**src/rtl/muldiv_unit.sv**
```systemverilog
// Iterative RV32M multiply/divide: radix-2 shift-add / restoring divide, XLEN+1 cycles start-to-done (1 for div-by-zero/overflow).
// Backpressure: stall holds the front of the pipe from the accepting cycle until done; flush aborts at any point.
module muldiv_unit #(
  parameter int XLEN = 32
) (
  input  logic            clk,
  input  logic            rst,
  input  logic            start,
  input  logic [2:0]      funct3,
  input  logic [XLEN-1:0] op_a,
  input  logic [XLEN-1:0] op_b,
  input  logic            flush,
  output logic            stall,
  output logic            done,
  output logic [XLEN-1:0] result
);

  localparam int CW = $clog2(XLEN) + 1;
  localparam logic [XLEN-1:0] MIN_VAL = {1'b1, {(XLEN-1){1'b0}}};

  typedef enum logic [1:0] {IDLE, BUSY, DONE} state_t;

  state_t            state;
  logic [CW-1:0]     cnt;
  logic [2:0]        fn;
  logic [XLEN-1:0]   mcand;
  logic [2*XLEN-1:0] acc;
  logic              neg_res;
  logic              neg_rem;
  logic              done_q;

  // Operand decode on the incoming instruction
  logic            is_div, a_signed, b_signed, sa, sb;
  logic [XLEN-1:0] mag_a, mag_b;
  logic            div_zero, div_ovf;
  logic [XLEN-1:0] fast_val;

  always_comb begin
    is_div   = funct3[2];
    a_signed = (funct3 == 3'b001) || (funct3 == 3'b010) || (funct3 == 3'b100) || (funct3 == 3'b110);
    b_signed = (funct3 == 3'b001) || (funct3 == 3'b100) || (funct3 == 3'b110);
    sa       = a_signed & op_a[XLEN-1];
    sb       = b_signed & op_b[XLEN-1];
    mag_a    = sa ? -op_a : op_a;
    mag_b    = sb ? -op_b : op_b;
    div_zero = is_div && (op_b == '0);
    div_ovf  = is_div && !funct3[0] && (op_a == MIN_VAL) && (op_b == '1);
    fast_val = '0;
    if (div_zero)
      fast_val = funct3[1] ? op_a : '1;
    else if (div_ovf)
      fast_val = funct3[1] ? '0 : MIN_VAL;
  end

  // One iteration of the datapath; acc holds {hi, lo} = {product hi, multiplier} or {remainder, quotient}
  logic [XLEN:0]     mul_sum;
  logic [XLEN:0]     rem_sh;
  logic [XLEN:0]     diff;
  logic [2*XLEN-1:0] acc_nxt;

  always_comb begin
    mul_sum = {1'b0, acc[2*XLEN-1:XLEN]} + (acc[0] ? {1'b0, mcand} : '0);
    rem_sh  = acc[2*XLEN-1:XLEN-1];
    diff    = rem_sh - {1'b0, mcand};
    if (fn[2]) begin
      if (!diff[XLEN])
        acc_nxt = {diff[XLEN-1:0], acc[XLEN-2:0], 1'b1};
      else
        acc_nxt = {rem_sh[XLEN-1:0], acc[XLEN-2:0], 1'b0};
    end else begin
      acc_nxt = {mul_sum, acc[XLEN-1:1]};
    end
  end

  // Sign fix-up and result select on the final iteration's output
  logic [2*XLEN-1:0] prod;
  logic [XLEN-1:0]   quo, rem, final_val;

  always_comb begin
    prod = neg_res ? -acc_nxt : acc_nxt;
    quo  = neg_res ? -acc_nxt[XLEN-1:0] : acc_nxt[XLEN-1:0];
    rem  = neg_rem ? -acc_nxt[2*XLEN-1:XLEN] : acc_nxt[2*XLEN-1:XLEN];
    case (fn)
      3'b000:                 final_val = prod[XLEN-1:0];
      3'b001, 3'b010, 3'b011: final_val = prod[2*XLEN-1:XLEN];
      3'b100, 3'b101:         final_val = quo;
      default:                final_val = rem;
    endcase
  end

  always_ff @(posedge clk) begin
    if (rst) begin
      state   <= IDLE;
      cnt     <= '0;
      fn      <= '0;
      mcand   <= '0;
      acc     <= '0;
      neg_res <= 1'b0;
      neg_rem <= 1'b0;
      done_q  <= 1'b0;
      result  <= '0;
    end else if (flush) begin
      state  <= IDLE;
      cnt    <= '0;
      done_q <= 1'b0;
    end else begin
      case (state)
        IDLE: begin
          done_q <= 1'b0;
          if (start) begin
            fn      <= funct3;
            mcand   <= is_div ? mag_b : mag_a;
            acc     <= {{XLEN{1'b0}}, (is_div ? mag_a : mag_b)};
            neg_res <= sa ^ sb;
            neg_rem <= sa;
            cnt     <= CW'(XLEN);
            if (div_zero || div_ovf) begin
              result <= fast_val;
              done_q <= 1'b1;
              state  <= DONE;
            end else begin
              state <= BUSY;
            end
          end
        end
        BUSY: begin
          acc <= acc_nxt;
          cnt <= cnt - 1'b1;
          if (cnt == CW'(1)) begin
            result <= final_val;
            done_q <= 1'b1;
            state  <= DONE;
          end
        end
        DONE: begin
          // start may still be high here: it is the same instruction moving on
          done_q <= 1'b0;
          cnt    <= '0;
          state  <= IDLE;
        end
        default: begin
          done_q <= 1'b0;
          state  <= IDLE;
        end
      endcase
    end
  end

  assign stall = ((state == IDLE) && start && !flush) || (state == BUSY);
  assign done  = done_q && !flush;

endmodule

```
**config.mk**
```make
export PLATFORM = asap7
export DESIGN_NAME = muldiv_unit
export DESIGN_NICKNAME = d
export VERILOG_FILES = /design/src/rtl/muldiv_unit.sv
export SDC_FILE = /design/constraint.sdc
export NUM_CORES = 1
export LEC_CHECK = 0
export BUFFER_PORTS_ARGS = -buffer_cell BUFx2_ASAP7_75t_R
export CAP_MARGIN = 0
export CORE_ASPECT_RATIO = 1.1
export CORE_MARGIN = 2
export CORE_UTILIZATION = 60
export CORNER = TC
export DETAILED_ROUTE_END_ITERATION = 7
export HOLD_SLACK_MARGIN = 10.0
export PLACE_DENSITY_LB_ADDON = 0.08
export SYNTH_ARGS = -nofsm -noshare
export SYNTH_HDL_FRONTEND = slang
export SYNTH_SLANG_ARGS = --single-unit
```
**constraint.sdc**
```tcl
# times in ps, capacitances in fF
create_clock -name clk -period 1965 [get_ports clk]
set_input_delay 491.25 -clock clk [delete_from_list [all_inputs] [get_ports clk]]
set_output_delay 491.25 -clock clk [all_outputs]
set_load 1 [all_outputs]
```
==> flow_summary.toml <==
[outcome]
run_status = "finished clean"

[layout]
area_growth_syn_to_layout_pct = 1.947
final_layout_size_suffix_gt1_share_pct = 43.05
n_antenna_cell = 0
final_net_count = 2594
fillCellCount = 2699

[placed_design]
dp_hpwl_um = 6905
portBuffers = 104
gpl.final_weighted_congestion = 0.6494

[floorplanning]
core_um2 = 492.8
placement_rows = 86
chipHeight_um = 27.40
die_area_um2 = 692.6
chipWidth_um = 25.28
starting_density_of_the_core_pct = 60.62
io_pins = 105

[power]
share_comb_of_total_power_pct = 41.1
netSwitchingFraction_pct = 36.47
sequential_power_share_pct = 27.5
p_int_mw = 0.2374
power_per_cell_area_mw_per_mm2 = 1228
power.ir.vdd_worst_mv = 0.8611
power_leakage_nw = 288.7
p_switching_mw = 0.1364
power.total_mw = 0.3741
relative_contribution_of_the_clock_network_to_total_power_pct = 31.4

[yosys]
netlist-cell-type-count = 42
syn-mean-instance-area_um2 = 0.1147
synth_most_common_cell = "AO21x1"
synth_xor_xnor_area_share_pct = 14.17
compound_gate_portion_of_the_synthesized_area_pct = 34.42
postSynth.topFlopCell = "DFFHQNx1"
synthArstFlopShare_pct = 0
yosysTopAreaCell = "DFFHQNx1"
synth.top_cells.by_count = "238 x AO21x1, 222 x AND2x2, 215 x BUFx2"
postSynthCellCount = 2605
ys_seq_area_share_pct = 13.86
synth_seq_cells = 142
largest_family_of_logic_cells_by_synthesized_area = "compound AO/OA/AOI/OAI gates"
yosys_warnings = 1
yosys.area_share.simple_pct = 29.19
synth.area.top_cells = "DFFHQNx1 14%, XNOR2x2 11%, AO21x1 7.0%, AND2x2 6.5%, OA211x2 5.7%"
netlist_area_um2 = 298.7
synth_top_area_share_pct = 13.86
postSynthNetCount = 2678
synth_adder_area_share_pct = 0.7077

[global_route]
grt_pass1_wl_um = 12960
gr-total-overflow = 0
grt_max_degree = 86
first_global_vias = 22290
total_global_routing_track_utilization_pct = 14.69

[cts]
postCtsSetupBuffers = 0
postCtsHoldBufs = 0
h-tree-depth = 4
cts_sinks = 142
worst_skew_late_latency_ps = 82
cts_tree = "done"
cts-resized-gates = 0
tritoncts.num_buffers = 17
worst_setup_hold_path_clk_slew_ps = 14
root_buffer_master = "BUFx8"
cts_buffer_depth = 2

[timing]
finalWorstPathRequiredPeriod_ps = 1237
tns_ps = 0
final-hold-violation-count = 0
timing.final.crit_share_pct = 62.97
timing.max_slew.rel_slack_pct = 18.08
timing.fmax_mhz = 808.1
slew_viol_final = 0
worst-slew-pin-transition_ps = 262.1
grt_setup_unrepaired = "false"
fin_skew_ps = 7.118
setup_viol_count_final = 0

[critical_path]
timing.reg2reg.worst_path_depth = 16
crit_path_end_kind = "flip-flop"
crit-reg2reg-capture = "result[31]$_SDFFE_PP0P_"
crit_type = "in2reg"
crit_path_start_kind = "input pin"
timing.critical_path.fanout_max = 33
regToRegSetupSlack_ps = 1031
worst-endpoint-arrival_ps = 1305
wp_data_required_ps = 2033
crit-reg2reg-launch = "acc[0]$_SDFFE_PP0P_"

[min_path]
worstHoldPathType = "reg2reg"
hold_path_depth = 1
worst_hold_startpoint = "result[28]$_SDFFE_PP0P_"
min_to = "result[28]$_SDFFE_PP0P_"

[drt]
drt-vias-per-instance = 9.580
firstDrtPassIters = 5
antenna_left = 0
detailroute.via_count = 25920
drtIter0Drc = 793
drc = 0
finalWirelength_um = 8968
routedWlPerCell_um = 3.314

[flow_run]
max_cap_viol_count = 0
==> metrics by stage <==
| stage | hold slack [ps] | instance area, um2 | instances | setup slack [ps] | util (%) |
|---|---|---|---|---|---|
| global placement | 53.29 | 296.5 | 2674 | 672.6 | 60.16 |
| CTS | 54.11 | 304.6 | 2706 | 741.9 | 61.81 |
| floorplan | 50.42 | 298.7 | 2605 | 842.2 | - |
| detailed placement | 53.93 | 296.5 | 2674 | 666.0 | 60.16 |
| global route | 56.51 | 304.6 | 2706 | 714.2 | 61.81 |
| finish | 54.82 | 304.6 | 2706 | 727.6 | 61.81 |
==> cell usage in the layout (no fill, tap or decap), types with 17 or more instances in the layout <==
cell type / synthesis / final
AND4x1: 68 / 68
AND3x1: 119 / 119
XNOR2x2: 199 / 199
DFFHQNx1: 142 / 139
AO221x1: 43 / 43
AO32x1: 53 / 53
NOR2x1: 88 / 88
AO22x1: 27 / 27
OR2x2: 89 / 89
OR4x1: 44 / 44
OR5x1: 17 / 17
AOI21x1: 29 / 29
OR3x1: 117 / 117
OA211x2: 147 / 147
NAND2x1: 145 / 145
AND5x1: 23 / 23
XOR2x2: 65 / 65
AOI211x1: 56 / 56
BUFx2: 215 / 105
INVx1: 154 / 152
AO21x1: 238 / 238
OAI22x1: 23 / 23
AND2x2: 222 / 222
OA21x2: 137 / 137
OAI21x1: 28 / 28
==> final cells by class <==
cell class / instances / area (um2) / share of cell area (%)
multi-input combinational: 2089 / 234.5 / 76.99
sequential: 142 / 41.47 / 13.61
timing repair buffer: 117 / 8.733 / 2.868
inverter: 154 / 6.765 / 2.221
clock buffer: 21 / 6.328 / 2.078
tap: 172 / 5.016 / 1.647
clock inverter: 11 / 1.764 / 0.5793
==> registers in the layout, summed over array words and instances, names as in the netlist <==
signal   flops
mcand       32
done_q       1
neg_res      1
state        2
neg_rem      1
acc         64
cnt          6
result      32
fn           3
==> worst max path at each step <==
stage,start,end
finish,op_b[3],result[15]$_SDFFE_PP0P_
floorplan,start,stall
global route,op_b[3],result[11]$_SDFFE_PP0P_
CTS,op_b[3],result[8]$_SDFFE_PP0P_
global placement,op_b[3],result[25]$_SDFFE_PP0P_
detailed placement,op_b[3],result[11]$_SDFFE_PP0P_
==> cell families (layout without fill, tap and decap cells) <==
kind of cell             count (synthesis)  count (layout)
AO/OA/AOI/OAI                          860             860
XOR/XNOR                               264             264
adder cells (fa/ha/maj)                 15              15
buffers and inverters                  374             303
flip-flops                             142             142
AND/OR/NAND/NOR                        950             950
==> power groups by stage <==
stage               logic (mW)  clock network (mW)  registers [mW]
detailed placement       0.151                   0           0.105
finish                   0.154               0.118           0.103
floorplan                0.137                   0          0.0969
CTS                      0.151               0.117           0.103
global placement         0.150                   0           0.105
global route             0.158               0.120           0.103
==> worst max-delay path: stages <==
cell and delay, ps:
BUFx2 21, OR5x1 59, OR5x1 63, OR4x1 48, OR3x1 39, OR3x1 37, OR3x1 43, OR2x2 35
OR4x1 47, OR4x1 47, NOR3x1 102, AOI21x1 54, AND3x1 36, OR3x1 78, AND2x4 52, AO32x1 37
==> metal layers <==
layer  share of wire (%)  up-vias  global-route usage (%)  wire length, um
M4                    14      251                   4.324             1262
M7                  0.10        -                 0.07172                9
M6                  0.18        4                  0.1326               16
M2                    31    13960                   31.05             2807
M1                     -     9321                       -                -
M5                   4.1       13                   4.187              367
M3                    50     2375                   31.23             4504
Note: power is estimated with default switching activity, not from simulation.
